**src/rtl/instruction_loader_if.sv**
```systemverilog
// Load-port bundle between the UART byte source, the loader and the fetch stage.
// master = loader side, slave = environment side.
interface instruction_loader_if #(
  parameter int unsigned INSTRUCTION_BITS  = 32,
  parameter int unsigned MEM_SIZE_IN_WORDS = 20
);
  localparam int unsigned WCW = $clog2(MEM_SIZE_IN_WORDS + 1);

  logic                        i_start_load;
  logic [7:0]                  i_rx_data;
  logic                        i_rx_valid;
  logic                        i_full_mem;
  logic [INSTRUCTION_BITS-1:0] o_instruction;
  logic                        o_write_mem;
  logic                        o_busy;
  logic                        o_done;
  logic                        o_error;
  logic [WCW-1:0]              o_word_count;

  modport master (
    input  i_start_load,
    input  i_rx_data,
    input  i_rx_valid,
    input  i_full_mem,
    output o_instruction,
    output o_write_mem,
    output o_busy,
    output o_done,
    output o_error,
    output o_word_count
  );

  modport slave (
    output i_start_load,
    output i_rx_data,
    output i_rx_valid,
    output i_full_mem,
    input  o_instruction,
    input  o_write_mem,
    input  o_busy,
    input  o_done,
    input  o_error,
    input  o_word_count
  );
endinterface

```
**src/rtl/instruction_loader.sv**
```systemverilog
// Packs UART bytes MSB-first into instruction words and writes them
// into the fetch stage until the halt word, overflow or a stalled stream.
module instruction_loader #(
  parameter int unsigned INSTRUCTION_BITS  = 32,
  parameter int unsigned MEM_SIZE_IN_WORDS = 20,
  parameter logic [INSTRUCTION_BITS-1:0] HALT_WORD = '0,
  parameter int unsigned TIMEOUT_CYCLES    = 1000000
) (
  input logic i_clk,
  input logic i_reset,
  instruction_loader_if.master bus
);

  localparam int unsigned IB  = INSTRUCTION_BITS;
  localparam int unsigned BPW = IB / 8;
  localparam int unsigned BCW = (BPW > 1) ? $clog2(BPW) : 1;
  localparam int unsigned WCW = $clog2(MEM_SIZE_IN_WORDS + 1);
  localparam int unsigned TW  =
    (TIMEOUT_CYCLES > 0) ? $clog2(TIMEOUT_CYCLES + 1) : 1;

  localparam logic [BCW-1:0] LAST   = BCW'(BPW - 1);
  localparam logic [TW-1:0]  TMAX   = TW'(TIMEOUT_CYCLES);
  localparam bit             TMO_EN = (TIMEOUT_CYCLES != 0);

  typedef enum logic [2:0] {
    S_IDLE,
    S_RECV,
    S_WRITE,
    S_DONE,
    S_ERROR
  } state_t;

  state_t          state_q, state_d;
  logic [IB-1:0]   shift_q, shift_d;
  logic [BCW-1:0]  bcnt_q, bcnt_d;
  logic [TW-1:0]   tmo_q, tmo_d;
  logic [IB-1:0]   instr_q, instr_d;
  logic            wr_q, wr_d;
  logic [WCW-1:0]  wc_q, wc_d;

  logic [IB+7:0]   cat;
  logic [IB-1:0]   word;

  assign cat  = {shift_q, bus.i_rx_data};
  assign word = cat[IB-1:0];

  always_ff @(posedge i_clk or negedge i_reset) begin
    if (!i_reset) begin
      state_q <= S_IDLE;
      shift_q <= '0;
      bcnt_q  <= '0;
      tmo_q   <= '0;
      instr_q <= '0;
      wr_q    <= 1'b0;
      wc_q    <= '0;
    end else begin
      state_q <= state_d;
      shift_q <= shift_d;
      bcnt_q  <= bcnt_d;
      tmo_q   <= tmo_d;
      instr_q <= instr_d;
      wr_q    <= wr_d;
      wc_q    <= wc_d;
    end
  end

  always_comb begin
    state_d = state_q;
    shift_d = shift_q;
    bcnt_d  = bcnt_q;
    tmo_d   = tmo_q;
    instr_d = instr_q;
    wr_d    = 1'b0;
    wc_d    = wc_q;

    if (bus.i_start_load) begin
      state_d = S_RECV;
      shift_d = '0;
      bcnt_d  = '0;
      tmo_d   = '0;
      wc_d    = '0;
    end else begin
      unique case (state_q)
        S_RECV: begin
          if (bus.i_rx_valid) begin
            shift_d = word;
            tmo_d   = '0;
            if (bcnt_q == LAST) begin
              bcnt_d = '0;
              if (bus.i_full_mem) begin
                state_d = S_ERROR;
              end else begin
                instr_d = word;
                wr_d    = 1'b1;
                state_d = S_WRITE;
              end
            end else begin
              bcnt_d = bcnt_q + BCW'(1);
            end
          end else if (TMO_EN && bcnt_q != '0) begin
            // a partial word that stalls is dropped, never written
            if (tmo_q + TW'(1) == TMAX) begin
              state_d = S_ERROR;
              bcnt_d  = '0;
              tmo_d   = '0;
            end else begin
              tmo_d = tmo_q + TW'(1);
            end
          end
        end
        S_WRITE: begin
          wc_d = wc_q + WCW'(1);
          if (instr_q == HALT_WORD) begin
            state_d = S_DONE;
          end else begin
            state_d = S_RECV;
            if (bus.i_rx_valid) begin
              shift_d = word;
              bcnt_d  = BCW'(1);
              tmo_d   = '0;
            end
          end
        end
        S_IDLE, S_DONE, S_ERROR: begin
        end
        default: state_d = S_IDLE;
      endcase
    end
  end

  assign bus.o_instruction = instr_q;
  assign bus.o_write_mem   = wr_q;
  assign bus.o_busy        = (state_q == S_RECV) || (state_q == S_WRITE);
  assign bus.o_done        = (state_q == S_DONE);
  assign bus.o_error       = (state_q == S_ERROR);
  assign bus.o_word_count  = wc_q;

endmodule

```
**src/flat_wrapper.sv**
```systemverilog
// flat-port wrapper written by rule: the top's interface ports become plain ports
module instruction_loader_flat 
#(
  parameter int unsigned INSTRUCTION_BITS  = 32,
  parameter int unsigned MEM_SIZE_IN_WORDS = 20,
  parameter logic [INSTRUCTION_BITS-1:0] HALT_WORD = '0,
  parameter int unsigned TIMEOUT_CYCLES    = 1000000
)
  (i_clk, i_reset, bus_i_start_load, bus_i_rx_data, bus_i_rx_valid, bus_i_full_mem, bus_o_instruction, bus_o_write_mem, bus_o_busy, bus_o_done, bus_o_error, bus_o_word_count);
  instruction_loader_if #(.INSTRUCTION_BITS(INSTRUCTION_BITS), .MEM_SIZE_IN_WORDS(MEM_SIZE_IN_WORDS)) bus_i ();
  input logic i_clk;
  input logic i_reset;
  input wire logic [$bits(bus_i.i_start_load)-1:0] bus_i_start_load;
  input wire logic [$bits(bus_i.i_rx_data)-1:0] bus_i_rx_data;
  input wire logic [$bits(bus_i.i_rx_valid)-1:0] bus_i_rx_valid;
  input wire logic [$bits(bus_i.i_full_mem)-1:0] bus_i_full_mem;
  output wire logic [$bits(bus_i.o_instruction)-1:0] bus_o_instruction;
  output wire logic [$bits(bus_i.o_write_mem)-1:0] bus_o_write_mem;
  output wire logic [$bits(bus_i.o_busy)-1:0] bus_o_busy;
  output wire logic [$bits(bus_i.o_done)-1:0] bus_o_done;
  output wire logic [$bits(bus_i.o_error)-1:0] bus_o_error;
  output wire logic [$bits(bus_i.o_word_count)-1:0] bus_o_word_count;
  assign bus_i.i_start_load = bus_i_start_load;
  assign bus_i.i_rx_data = bus_i_rx_data;
  assign bus_i.i_rx_valid = bus_i_rx_valid;
  assign bus_i.i_full_mem = bus_i_full_mem;
  assign bus_o_instruction = bus_i.o_instruction;
  assign bus_o_write_mem = bus_i.o_write_mem;
  assign bus_o_busy = bus_i.o_busy;
  assign bus_o_done = bus_i.o_done;
  assign bus_o_error = bus_i.o_error;
  assign bus_o_word_count = bus_i.o_word_count;
  instruction_loader #(.INSTRUCTION_BITS(INSTRUCTION_BITS), .MEM_SIZE_IN_WORDS(MEM_SIZE_IN_WORDS), .HALT_WORD(HALT_WORD), .TIMEOUT_CYCLES(TIMEOUT_CYCLES)) u_core (.i_clk(i_clk), .i_reset(i_reset), .bus(bus_i));
endmodule
```
**config.mk**
```make
export PLATFORM = asap7
export DESIGN_NAME = instruction_loader_flat
export DESIGN_NICKNAME = d
export VERILOG_FILES = /design/src/rtl/instruction_loader_if.sv /design/src/rtl/instruction_loader.sv /design/src/flat_wrapper.sv
export SDC_FILE = /design/constraint.sdc
export NUM_CORES = 1
export LEC_CHECK = 0
export ABC_AREA = 1
export BUFFER_PORTS_ARGS = -buffer_cell BUFx4_ASAP7_75t_R
export CAP_MARGIN = 0
export CELL_PAD_IN_SITES_DETAIL_PLACEMENT = 1
export CELL_PAD_IN_SITES_GLOBAL_PLACEMENT = 2
export CORE_ASPECT_RATIO = 1.2
export CORE_UTILIZATION = 40
export CORNER = WC
export CTS_CLUSTER_DIAMETER = 50
export DETAILED_ROUTE_END_ITERATION = 8
export GPL_TIMING_DRIVEN = 0
export MAX_ROUTING_LAYER = M5
export PLACE_DENSITY = 0.82
export SLEW_MARGIN = 10
export SYNTH_ARGS = -nofsm -noshare
export SYNTH_HDL_FRONTEND = slang
export SYNTH_SLANG_ARGS = --single-unit
```
**constraint.sdc**
```tcl
# times in ps, capacitances in fF
create_clock -name i_clk -period 690 [get_ports i_clk]
set_clock_uncertainty 5 [all_clocks]
set_input_delay 0 -clock i_clk [delete_from_list [all_inputs] [get_ports i_clk]]
set_output_delay 0 -clock i_clk [all_outputs]
set_load 1 [all_outputs]
```
# Word level (Yosys, flattened, before mapping)
# Index checks and enable logic that the tools add are counted.
dict set report totals {
  reg_bits 95
  inputBits 13
  out_inout_bits 41
}
dict set report classes {
  add_sub_neg 3
  eq_ne 12
  muxes 34
  bitwise_logic 2
  reduce_logical 12
}
# cell count
set ops {}
lappend ops {{$mux 20} 6}
lappend ops {{$mux 32} 3}
lappend ops {{$pmux 32 s2} 1}
lappend ops {{$pmux 20 s2} 1}
lappend ops {{$logic_not 32->1} 1}
lappend ops {{$add 20x1->20 const B} 1}
lappend ops {{$eq 20x20->1 const B} 1}
lappend ops {{$mux 3} 6}
lappend ops {{$mux 2} 8}
lappend ops {{$ne 4x3->1 const B} 3}
lappend ops {{$mux 5} 2}
lappend ops {{$reduce_and 5->1} 2}
lappend ops {{$pmux 3 s3} 1}
lappend ops {{$reduce_and 4->1} 2}
lappend ops {{$eq 3x2->1 const B} 2}
lappend ops {{$ne 3x3->1 const B} 2}
lappend ops {{$add 5x1->5 const B} 1}
lappend ops {{$mux 1} 5}
lappend ops {{$pmux 2 s2} 1}
lappend ops {{$reduce_bool 2->1} 2}
lappend ops {{$eq 3x1->1 const B} 1}
lappend ops {{$eq 3x3->1 const B} 1}
lappend ops {{$logic_not 3->1} 1}
lappend ops {{$reduce_bool 3->1} 1}
lappend ops {{7 further kinds} 8}

# Longest topological paths before layout
# Gate-level depths: netlist (run 1).
dict set report logic_depth {
  word_depth 7
  ltp_mapped 14
  ltp_nobuf 12
}

# Least setup slack after synthesis (run 1)
# No wires, ideal clock.
dict set report synth_path {
  path_type {register -> register}
  from {register u_core.tmo_q[0]}
  to {register u_core.tmo_q[0]}
  arrival_ps 519.8
  required_time_ps 646.3
  setup_slack_ps 126.5
  path_stages_with_launch 12
  path_cell_list {DFFASRHQNx1 > NOR2x2 > NAND2x1 > NOR2x2 > AND4x2 > NOR3x2 > INVx3 > NOR2x1 > AOI21x1 > NAND2x2 > BUFx12f > AOI21x1}
}
dict set report synth_via {
  elab_chain_len 7
}
# item line
set synth_rtl {}
lappend synth_rtl {{start, declared} instruction_loader.sv:36} ;# logic [TW-1:0] tmo_q, tmo_d;
lappend synth_rtl {{start signal, assigned} instruction_loader.sv:60} ;# tmo_q <= tmo_d;
lappend synth_rtl {{$add 20x1->20 (*)} {instruction_loader.sv:102, instruction_loader.sv:107}}
lappend synth_rtl {{$eq 20x20->1} instruction_loader.sv:102} ;# if (tmo_q + TW'(1) == TMAX) begin
lappend synth_rtl {{$mux 20 (*)} instruction_loader.sv:102}
lappend synth_rtl {{$mux 20 (*)} instruction_loader.sv:100} ;# end else if (TMO_EN && bcnt_q != '0) begin
lappend synth_rtl {{$mux 20 (*)} instruction_loader.sv:85} ;# if (bus.i_rx_valid) begin
lappend synth_rtl {{$pmux 20 s2 (*)} instruction_loader.sv:83} ;# unique case (state_q)
lappend synth_rtl {{$mux 20 (*)} instruction_loader.sv:76} ;# if (bus.i_start_load) begin
# Mark *: on every way between the ends. The rest lies on a longest branch, timed or not. The select of a mux whose other input is x is not followed.
# A chain may end at the register's enable or synchronous reset.

# Worst setup path after layout (run 1)
dict set report layout_path {
  from {register u_core.tmo_q[0]}
  to {register u_core.tmo_q[13]}
}
# The elaborated chain is that of the path after synthesis.

==> results.toml, run 1 <==
[drt]
m4_length_um = 58
ant_nets = 0
avgRoutedWirePerCell_um = 1.91
wl_m3_um = 913
dr.first_iter.drc_count = 174
drc_errors = 0
m2_length_um = 572
dr.pass1.iters = 3
vias = 5107
routed_wl_um = 1590
via_per_inst = 6.12

[run]
cap_violations = 0

[placed_design]
placedCellCount = 785
place_area_sq_um = 85.8
dp_hpwl_um = 1220
gp_congestion = 0.586
port_buffers = 52

[final_layout]
drive_gt1_share_pct = 24.8
diodes = 0
final_area_sq_um = 90.0
fin_cells = 834
syn_to_final_growth_pct = 23.4
final_nets = 734

[global_route]
grt_use_total_pct = 11.0
grt_max_degree = 37
grt-ovfl-total = 0
grt_pass1_wl_um = 2610
grt_pass1_vias = 5282

[power_and_ir_drop]
switching_share_pct = 36.1
combPwrFrac_pct = 33.8
power.density_nw_per_um2 = 3370
p_int_uw = 193
ir_worst_vdd_uv = 1090
switchingPower_uw = 110
leakage_nw = 942
clkPwrFrac_pct = 24.3
pwr-share-seq_pct = 42.0

[die]
die-height_um = 16.8
pin_count = 54
die_x_um = 14.3
dieArea_sq_um = 241
initial_core_util_pct = 40.8
core_area_sq_um = 179
row_count = 54

[sta]
hold_viol = 0
final.period_utilization_pct = 90.8
fin_setup_tns_ps = 0
setup_viol = 0
worst_pin_slew_ps = 162
max_freq_mhz = 1600
maxSlewHeadroom_pct = 49.4
grt_setup_unrepaired = "no"
slew_viol_final = 0
whs_ps = 3.74
final.min_clock_period_ps = 627

[synth]
synthDistinctLibCells = 35
syn_avg_cell_area_sq_um = 0.136
yosysSeqAreaShare_pct = 45.2
synth_flop_cell = "DFFASRHQNx1"
synth_cells = 537
ys_async_sr_fraction_pct = 100
yosys_warnings = 1
ys_ff_latch = 87
syn-cell-area_sq_um = 72.9

[critical_path]
path_max_fanout = 10
r2r_start = "u_core.tmo_q[0]$_DFFE_PN0P_"
setup.worst_path.class = "register to register"
endpoint = "u_core.tmo_q[13]$_DFFE_PN0P_"
r2r_setup_slack_ps = 63
start_kind = "register"
rr_worst_depth = 11
crit_path_end_kind = "register"
crit_path_start = "u_core.tmo_q[0]$_DFFE_PN0P_"
r2r_end = "u_core.tmo_q[13]$_DFFE_PN0P_"
required_ps = 751
worstPathArrival_ps = 688

[clock_network]
clkTransAtPathRegs_ps = 42
root_buffer = "BUFx4"
clk_latency_ps = 97
cts_tree = "built"
postCtsSetupBuffers = 0
cts_resized = 0
clkSinkCount = 87
clock_path_buffers = 2
cts_made_buffers = 9
cts_hold_buf = 33
htreeDepth = 3

[status]
outcome = "finished, final reports clean"

[worst_hold_path]
hold_class = "input pin to asynchronous set/reset pin"
## how the worst min path moves through the flow
stage	start	cells after the start	slack (ps)	end
6_report	i_reset	5	4	u_core.tmo_q[0]$_DFFE_PN0P_
5_1_grt	bus_i_start_load	5	3	u_core.bus.o_word_count[3]$_DFFE_PN0P_
4_1_cts	bus_i_start_load	5	0.9	u_core.bus.o_word_count[3]$_DFFE_PN0P_
3_5_place_dp	i_reset	1	5	u_core.tmo_q[0]$_DFFE_PN0P_
3_3_place_gp	bus_i_rx_data[7]	2	45	u_core.bus.o_instruction[7]$_DFFE_PN0P_
2_1_floorplan	i_reset	0	-33	u_core.bcnt_q[0]$_DFFE_PN0P_
## final cells by class
cell class | instances | area (sq um)
plain buffers | 21 | 1.91
tie cells | 87 | 3.81
well taps | 108 | 3.15
multi-input cells | 329 | 33.6
clock buffers | 11 | 1.30
repair buffers | 87 | 8.37
fillers | 1251 | 88.7
flip-flops and latches | 87 | 33.0
clock inverters | 5 | 0.481
inverters | 99 | 4.42
## synthesized netlist by cell type (3+ instances only)
| library cell | count | area (sq um) |
|---|---|---|
| XOR2x2 | 8 | 1.28 |
| DFFASRHQNx1 | 87 | 33.0 |
| NAND2x2 | 7 | 1.02 |
| AO21x1 | 77 | 6.74 |
| INVx1 | 94 | 4.11 |
| AND3x1 | 39 | 3.41 |
| OAI21x1 | 29 | 3.38 |
| BUFx2 | 15 | 1.09 |
| OA21x2 | 6 | 0.612 |
| INVx2 | 4 | 0.233 |
| NOR2x2 | 9 | 1.31 |
| NOR2x1 | 67 | 5.86 |
| NAND3x1 | 11 | 1.76 |
| AOI21x1 | 11 | 1.28 |
| NAND2x1 | 29 | 2.54 |
| NOR3x1 | 4 | 0.642 |
| AND2x2 | 9 | 0.787 |
| AND4x1 | 8 | 0.816 |
| BUFx3 | 3 | 0.262 |
## stage by stage
step	setup WS [ps]	total power, mW	util, %
floorplan	127	0.198	-
global placement	78.4	0.227	47.6
detailed placement	65.8	0.230	48.0
CTS	61.2	0.305	50.4
global route	35.3	0.315	50.4
finish	63.2	0.304	50.4
## placed cells by master, fill, tap and decap left out, drive strengths merged, types with 10 or more instances in the layout
cell and n:
NAND3 12, AND3 40, INV 104, NOR2 76, TIEHI 87, AND2 10, BUF 119, DFFASRHQN 87
NAND2 36, OAI21 29, AOI21 11, AO21 77
## flip-flops by register name, summed over array words and instances (netlist names)
name and cells:
u_core.bus.o_instruction 32, u_core.bcnt_q 2, u_core.bus.o_write_mem 1, u_core.bus.o_word_count 5
u_core.shift_q 24, u_core.tmo_q 20, u_core.state_q 3
## power by group through the flow
stage,logic (mW),clock network (mW),registers [mW]
floorplan,0.0694,0,0.128
global placement,0.0973,0,0.130
detailed placement,0.0991,0,0.131
CTS,0.103,0.0744,0.128
global route,0.109,0.0776,0.129
finish,0.103,0.0737,0.127
## kinds of logic (layout without fill, tap and decap cells)
family | Yosys count | count (layout) | synth area share, %
AOI/OAI and AO/OA | 126 | 126 | 17.0
xor gates and xnor gates | 10 | 10 | 2.20
buffers and inverters | 120 | 223 | 8.68
DFF | 87 | 87 | 45.2
other | 1 | 87 | 0.0600
and+or+nand+nor | 193 | 193 | 26.8
## critical path: stages (launching register included)
cell and delay (ps):
DFFASRHQNx1 131, NOR2x2 48, NAND2x1 31, NOR2x2 48, AND4x2 81, NOR3x2 35
INVx3 16, NOR2x1 24, AOI21x1 52, NAND2x2 49, BUFx12f 44, OAI21x1 21
## routing by layer
layer  GRT usage [%]  vias up  part of all wire [%]
M1                 -     1980                     -
M2              16.5     2955                    36
M3              20.1      127                    57
M4              1.42       45                   3.7
M5              2.65        0                   2.8
M6                 -        0                     0
M7                 -        -                     0
Power figures use the tool's default switching activity.
==> inputs of run 2 (changes only) <==
Settings changed: ABC_AREA 1 to unset, CORE_UTILIZATION 40 to 41, GPL_TIMING_DRIVEN 0 to 1.
==> run 2 against run 1 <==
Net effect:
- sequential cell count unchanged
- sequential share of layout area up 4.7 points
- core utilization up 1.3 points
- die area down 11%
- total power up 1.8%
- sequential power about the same
- synthesized cell count down 18%
- combinational power up 6%
- cell count down 15%
- non-clock buffer count down 19
- via count down 11%
- critical endpoint is now u_core.bus.o_instruction[10]$_DFFE_PN0P_
==> results.toml, run 2 <==
[clock_network]
clk_latency_ps = 95
postCtsSetupBuffers = 0
clkSinkCount = 87
cts_tree = "built"
root_buffer = "BUFx4"
clock_path_buffers = 2
htreeDepth = 3
cts_made_buffers = 9
clkTransAtPathRegs_ps = 40

[critical_path]
setup.worst_path.class = "register to register"
start_kind = "register"
path_common_cell = "INVx1"
slowest_delay_ps = 112
path_max_fanout = 36
slowest_stage = "DFFASRHQNx1"
worstPathCellList = "INVx1, AND3x1, INVx1, OR4x1, OR3x1, INVx3, BUFx5, OA21x2"
worstPathArrival_ps = 711
required_ps = 753
cp_num_buf_inv = 4
crit_path_end_kind = "register"
path_delay_family = "buffers and inverters"

[worst_hold_path]
hold_class = "input pin to register"

[final_layout]
largest_reg_flops = 32
final_nets = 614
diodes = 0
final_area_sq_um = 79.8
layout_common_cells = "DFFASRHQNx1, TIEHIx1, INVx1"
drive_gt1_share_pct = 30.5
syn_to_final_growth_pct = 22.3
n_fill_cell = 1046

[die]
row_count = 50
die_x_um = 13.5
initial_core_util_pct = 42.2
die-height_um = 15.8
core_area_sq_um = 155
pin_count = 54
dieArea_sq_um = 214

[drt]
ant_nets = 0
routed_wl_um = 1380
vias = 4532
avgRoutedWirePerCell_um = 1.96
m2_length_um = 529
wl_m3_um = 730
dr.first_iter.drc_count = 107
via_per_inst = 6.42
dr.pass1.iters = 2
m4_length_um = 78
drc_errors = 0

[synth]
synth_area_leaders = "DFFASRHQNx1, OR3x1, OA21x2"
syn_avg_cell_area_sq_um = 0.148
yosys_warnings = 1
ys_async_sr_fraction_pct = 100
syn-cell-area_sq_um = 65.3
yosysSeqAreaShare_pct = 50.5
synth_commonest_cells = "DFFASRHQNx1, INVx1, OR3x1"
synth_cells = 440
ys_ff_latch = 87
synth_top_cell_by_area = "DFFASRHQNx1"
synthDistinctLibCells = 41
yosysMostFrequentCell = "DFFASRHQNx1"
synth_top_area_share_pct = 50.5
synth_flop_cell = "DFFASRHQNx1"

[global_route]
gr-max-usage-layer = "M2"
grt.m4_usage_pct = 2.19
grt_pass1_vias = 4462
grt_use_total_pct = 10.9
gr-usage-m2_pct = 18.0
use_m3_pct = 18.0
grt_pass1_wl_um = 2240
grt_max_degree = 62
grt-ovfl-total = 0

[sta]
hold_viol = 0
whs_ps = 4.69
setup_viol = 0
layout_setup_ws_ps = 41.5
fin_setup_tns_ps = 0
final.min_clock_period_ps = 648
worst_pin_slew_ps = 208
final.period_utilization_pct = 94.0
grt_setup_unrepaired = "no"
slew_viol_final = 0
max_freq_mhz = 1540
maxSlewHeadroom_pct = 34.8

[placed_design]
place_area_sq_um = 76.1
gp_congestion = 0.575
port_buffers = 53
pre_cts_slack_ps = 58.7
dp_hpwl_um = 1000

[power_and_ir_drop]
power.density_nw_per_um2 = 3870
ir_worst_vdd_uv = 1090
leakage_nw = 836

[status]
outcome = "finished, final reports clean"

[run]
cap_violations = 0
run 2: changes by cell type after synthesis, moves of 8 or more:
cell,previous run,this run
AND2x2,9,17
AND3x1,39,14
AO21x1,77,27
AOI21x1,11,2
INVx1,94,64
NAND2x1,29,38
NAND3x1,11,1
NOR2x1,67,5
NOR2x2,9,0
OA21x2,6,34
OR3x1,1,40
run 2: cell families after synthesis:
kind of cell / after synthesis / synth area share, %
compound gates: 105 / 17.6
xor+xnor: 12 / 2.99
fa+ha+maj: 1 / 0.201
buf+inv: 89 / 7.46
flops: 87 / 50.5
other cells: 1 / 0.0670
simple gates: 145 / 21.1
run 2: worst paths after layout:
kind	startpoint	end	slack, ps	depth (start not counted)
setup / recovery	u_core.state_q[0]$_DFFE_PN0P_	u_core.bus.o_instruction[10]$_DFFE_PN0P_	42	8
hold / removal	bus_i_start_load	u_core.bcnt_q[0]$_DFFE_PN0P_	5	5
setup reg to reg	u_core.state_q[0]$_DFFE_PN0P_	u_core.bus.o_instruction[10]$_DFFE_PN0P_	42	8
hold reg to reg	u_core.shift_q[17]$_DFFE_PN0P_	u_core.shift_q[17]$_DFFE_PN0P_	79	1
max in group asynchronous	i_reset	u_core.tmo_q[18]$_DFFE_PN0P_	600	5
min in group asynchronous	i_reset	u_core.bus.o_write_mem$_DFF_PN0_	8	5
run 2: timing repair:
item                       in CTS  in global routing
setup endpoints to repair       0                  0
hold endpoints to repair      104                  0
hold buffers                   26                  0
run 2: worst register-to-register path, stage delays in order (launching register included):
cell and delay [ps]:
DFFASRHQNx1 112, INVx1 39, AND3x1 63, INVx1 25
OR4x1 69, OR3x1 88, INVx3 93, BUFx5 89
OA21x2 38
run 2: per-layer routing:
metal | part of all wire, % | vias to the layer above
M1 | - | 1703
M2 | 38 | 2610
M3 | 53 | 179
M4 | 5.6 | 40
M5 | 3.2 | 0
M6 | 0 | 0
M7 | 0 | -
run 2: where the power goes:
group | switching (mW) | internal (mW) | leakage, nW
clock network | 0.0402 | 0.0303 | 28.6
registers | 0.0165 | 0.113 | 174
logic | 0.0506 | 0.0579 | 633
run 2: cell type report:
type                       count  area (sq um)  area share [%]
clock buffer                  12          1.37            1.72
timing repair buffer          89          8.21            10.3
clock inverter                 4         0.335           0.420
tie                           87          3.81            4.77
inverter                      64          2.83            3.54
multi-input combinational    263          27.4            34.3
tap                          100          2.92            3.65
sequential                    87          33.0            41.3
run 2: stage by stage:
step,std cells,util (%),total power [mW]
3_3_place_gp,664,49.2,0.239
6_report,706,51.6,0.309
5_1_grt,706,51.6,0.323
4_1_cts,706,51.6,0.313
2_1_floorplan,526,-,0.203
3_5_place_dp,664,49.2,0.240
==> inputs of run 3 (changes only) <==
Settings changed: ABC_AREA set to 1, CORE_UTILIZATION 41 to 36, CTS_CLUSTER_DIAMETER 50 to unset, PLACE_DENSITY 0.82 to 0.78.
Clock period 690 ps to 550 ps, I/O delays scaled along.
==> run 3 against run 2 <==
Net effect:
- worst setup slack worse by 26 ps
- global-route usage is 0.77 points lower
- maximum frequency is 21% higher
- clock power is 37% higher
==> results.toml, run 3 (synthesis results as in run 1) <==
[status]
outcome = "finished, final reports clean"

[placed_design]
dp_hpwl_um = 1190
placedCellCount = 796
place_area_sq_um = 86.0
port_buffers = 53
gp_congestion = 0.630

[die]
core_area_sq_um = 199
die_x_um = 15.0
die-height_um = 17.6
dieArea_sq_um = 264
row_count = 57
pin_count = 54
initial_core_util_pct = 36.6

[run]
cap_violations = 0

[global_route]
grt_max_degree = 59
grt_pass1_wl_um = 2590
grt_use_total_pct = 10.1
grt-ovfl-total = 0
grt_pass1_vias = 5161

[clock_network]
root_buffer = "BUFx4"
cts_tree = "built"
clkSinkCount = 87
clkTransAtPathRegs_ps = 47
clk_latency_ps = 98
cts_made_buffers = 9
htreeDepth = 3
clock_path_buffers = 2

[sta]
final.min_clock_period_ps = 535
setup_viol = 0
max_freq_mhz = 1870
hold_viol = 0
worst_pin_slew_ps = 137
slew_viol_final = 0
maxSlewHeadroom_pct = 57.3
grt_setup_unrepaired = "yes"
final.period_utilization_pct = 97.2
whs_ps = 3.52

[power_and_ir_drop]
power_uw = 386
power.density_nw_per_um2 = 4200
ir_worst_vdd_uv = 1710
leakage_nw = 966

[drt]
drc_errors = 0
m2_length_um = 609
dr.pass1.iters = 4
m4_length_um = 66
vias = 5141
dr.first_iter.drc_count = 115
wl_m3_um = 887
avgRoutedWirePerCell_um = 1.87
ant_nets = 0
via_per_inst = 5.98
routed_wl_um = 1610

[critical_path]
rr_worst_depth = 12
setup.worst_path.class = "register to register"
r2r_start = "u_core.tmo_q[6]$_DFFE_PN0P_"
required_ps = 613
start_kind = "register"
worstPathArrival_ps = 597
path_max_fanout = 8
r2r_end = "u_core.tmo_q[13]$_DFFE_PN0P_"
crit_path_end_kind = "register"
r2r_setup_slack_ps = 15

[final_layout]
n_fill_cell = 1340
layout_common_cells = "INVx1, DFFASRHQNx1, TIEHIx1"
final_area_sq_um = 91.9
diodes = 0
fin_cells = 859
final_nets = 753
syn_to_final_growth_pct = 26.1
layout_commonest_cell = "INVx1"
largest_reg_flops = 32
drive_gt1_share_pct = 27.2

[worst_hold_path]
hold_class = "input pin to asynchronous set/reset pin"
[run 3: cell types whose count changed in the layout (fill, tap and decap cells not counted), sizes merged, moves of 11 or more]
cell	previous run	this run
INV	68	103
BUF	101	137
AO21	28	77
OA21	34	6
NOR2	5	76
AND3	14	40
NAND3	1	12
OR3	40	1
[run 3: final cells by class]
cell class	instances	area, sq um	area share (%)
multi-input cells	329	33.9	36.9
flip-flops and latches	87	33.0	35.9
repair buffers	127	11.2	12.2
inverters	99	4.43	4.82
tie cells	87	3.81	4.14
well taps	114	3.32	3.62
clock inverters	6	1.15	1.25
clock buffers	10	1.12	1.22
[run 3: critical path, stage by stage (launching register included)]
cell and delay (ps):
DFFASRHQNx1 129, NOR2x1 34, BUFx2 35, AND2x2 29
NAND2x1 24, NOR2x1 25, AOI21x1 27, OAI21x1 31
NOR3x1 37, AOI21x1 42, NAND2x2 25, BUFx6f 38
OAI21x1 20
[run 3: power breakdown]
part	total, mW	switching, mW	internal [mW]
clock network	0.0967	0.0603	0.0364
registers	0.158	0.0163	0.142
logic	0.131	0.0679	0.0624
[run 3: metrics by stage]
step	util, %	setup WS (ps)	setup TNS [ps]
after floorplan	-	-1.23	-1.23
after detailed placement	43.1	-7.75	-39.7
after global placement	43.1	4.52	0
final	46.1	15.2	0
after global routing	46.1	-11.1	-98.2
after CTS	45.8	6.16	0
[run 3: how the worst max path moves through the flow]
stage,from,slack [ps],endpoint
floorplan,u_core.tmo_q[4]$_DFFE_PN0P_,-1,u_core.tmo_q[0]$_DFFE_PN0P_
global placement,u_core.tmo_q[2]$_DFFE_PN0P_,5,u_core.tmo_q[18]$_DFFE_PN0P_
detailed placement,u_core.tmo_q[6]$_DFFE_PN0P_,-8,u_core.tmo_q[18]$_DFFE_PN0P_
CTS,u_core.tmo_q[6]$_DFFE_PN0P_,6,u_core.bcnt_q[1]$_DFFE_PN0P_
global route,u_core.tmo_q[6]$_DFFE_PN0P_,-11,u_core.tmo_q[11]$_DFFE_PN0P_
finish,u_core.tmo_q[6]$_DFFE_PN0P_,15,u_core.tmo_q[13]$_DFFE_PN0P_
[run 3: repair_timing]
| action | 4_1_cts | 5_1_grt |
|---|---|---|
| endpoints found under the hold margin | 83 | 1 |
| hold buffers | 34 | 1 |
| setup endpoints to repair | 15 | 21 |
| pin swaps | 1 | 8 |
| setup buffers | 4 | 8 |
[run 3: routing by layer]
layer / GRT usage [%] / vias up / share of wire, %
M1: - / 2016 / -
M2: 16.1 / 2894 / 38
M3: 17.6 / 190 / 55
M4: 1.42 / 41 / 4.1
M5: 2.18 / 0 / 2.7
M6: - / 0 / 0
M7: - / - / 0
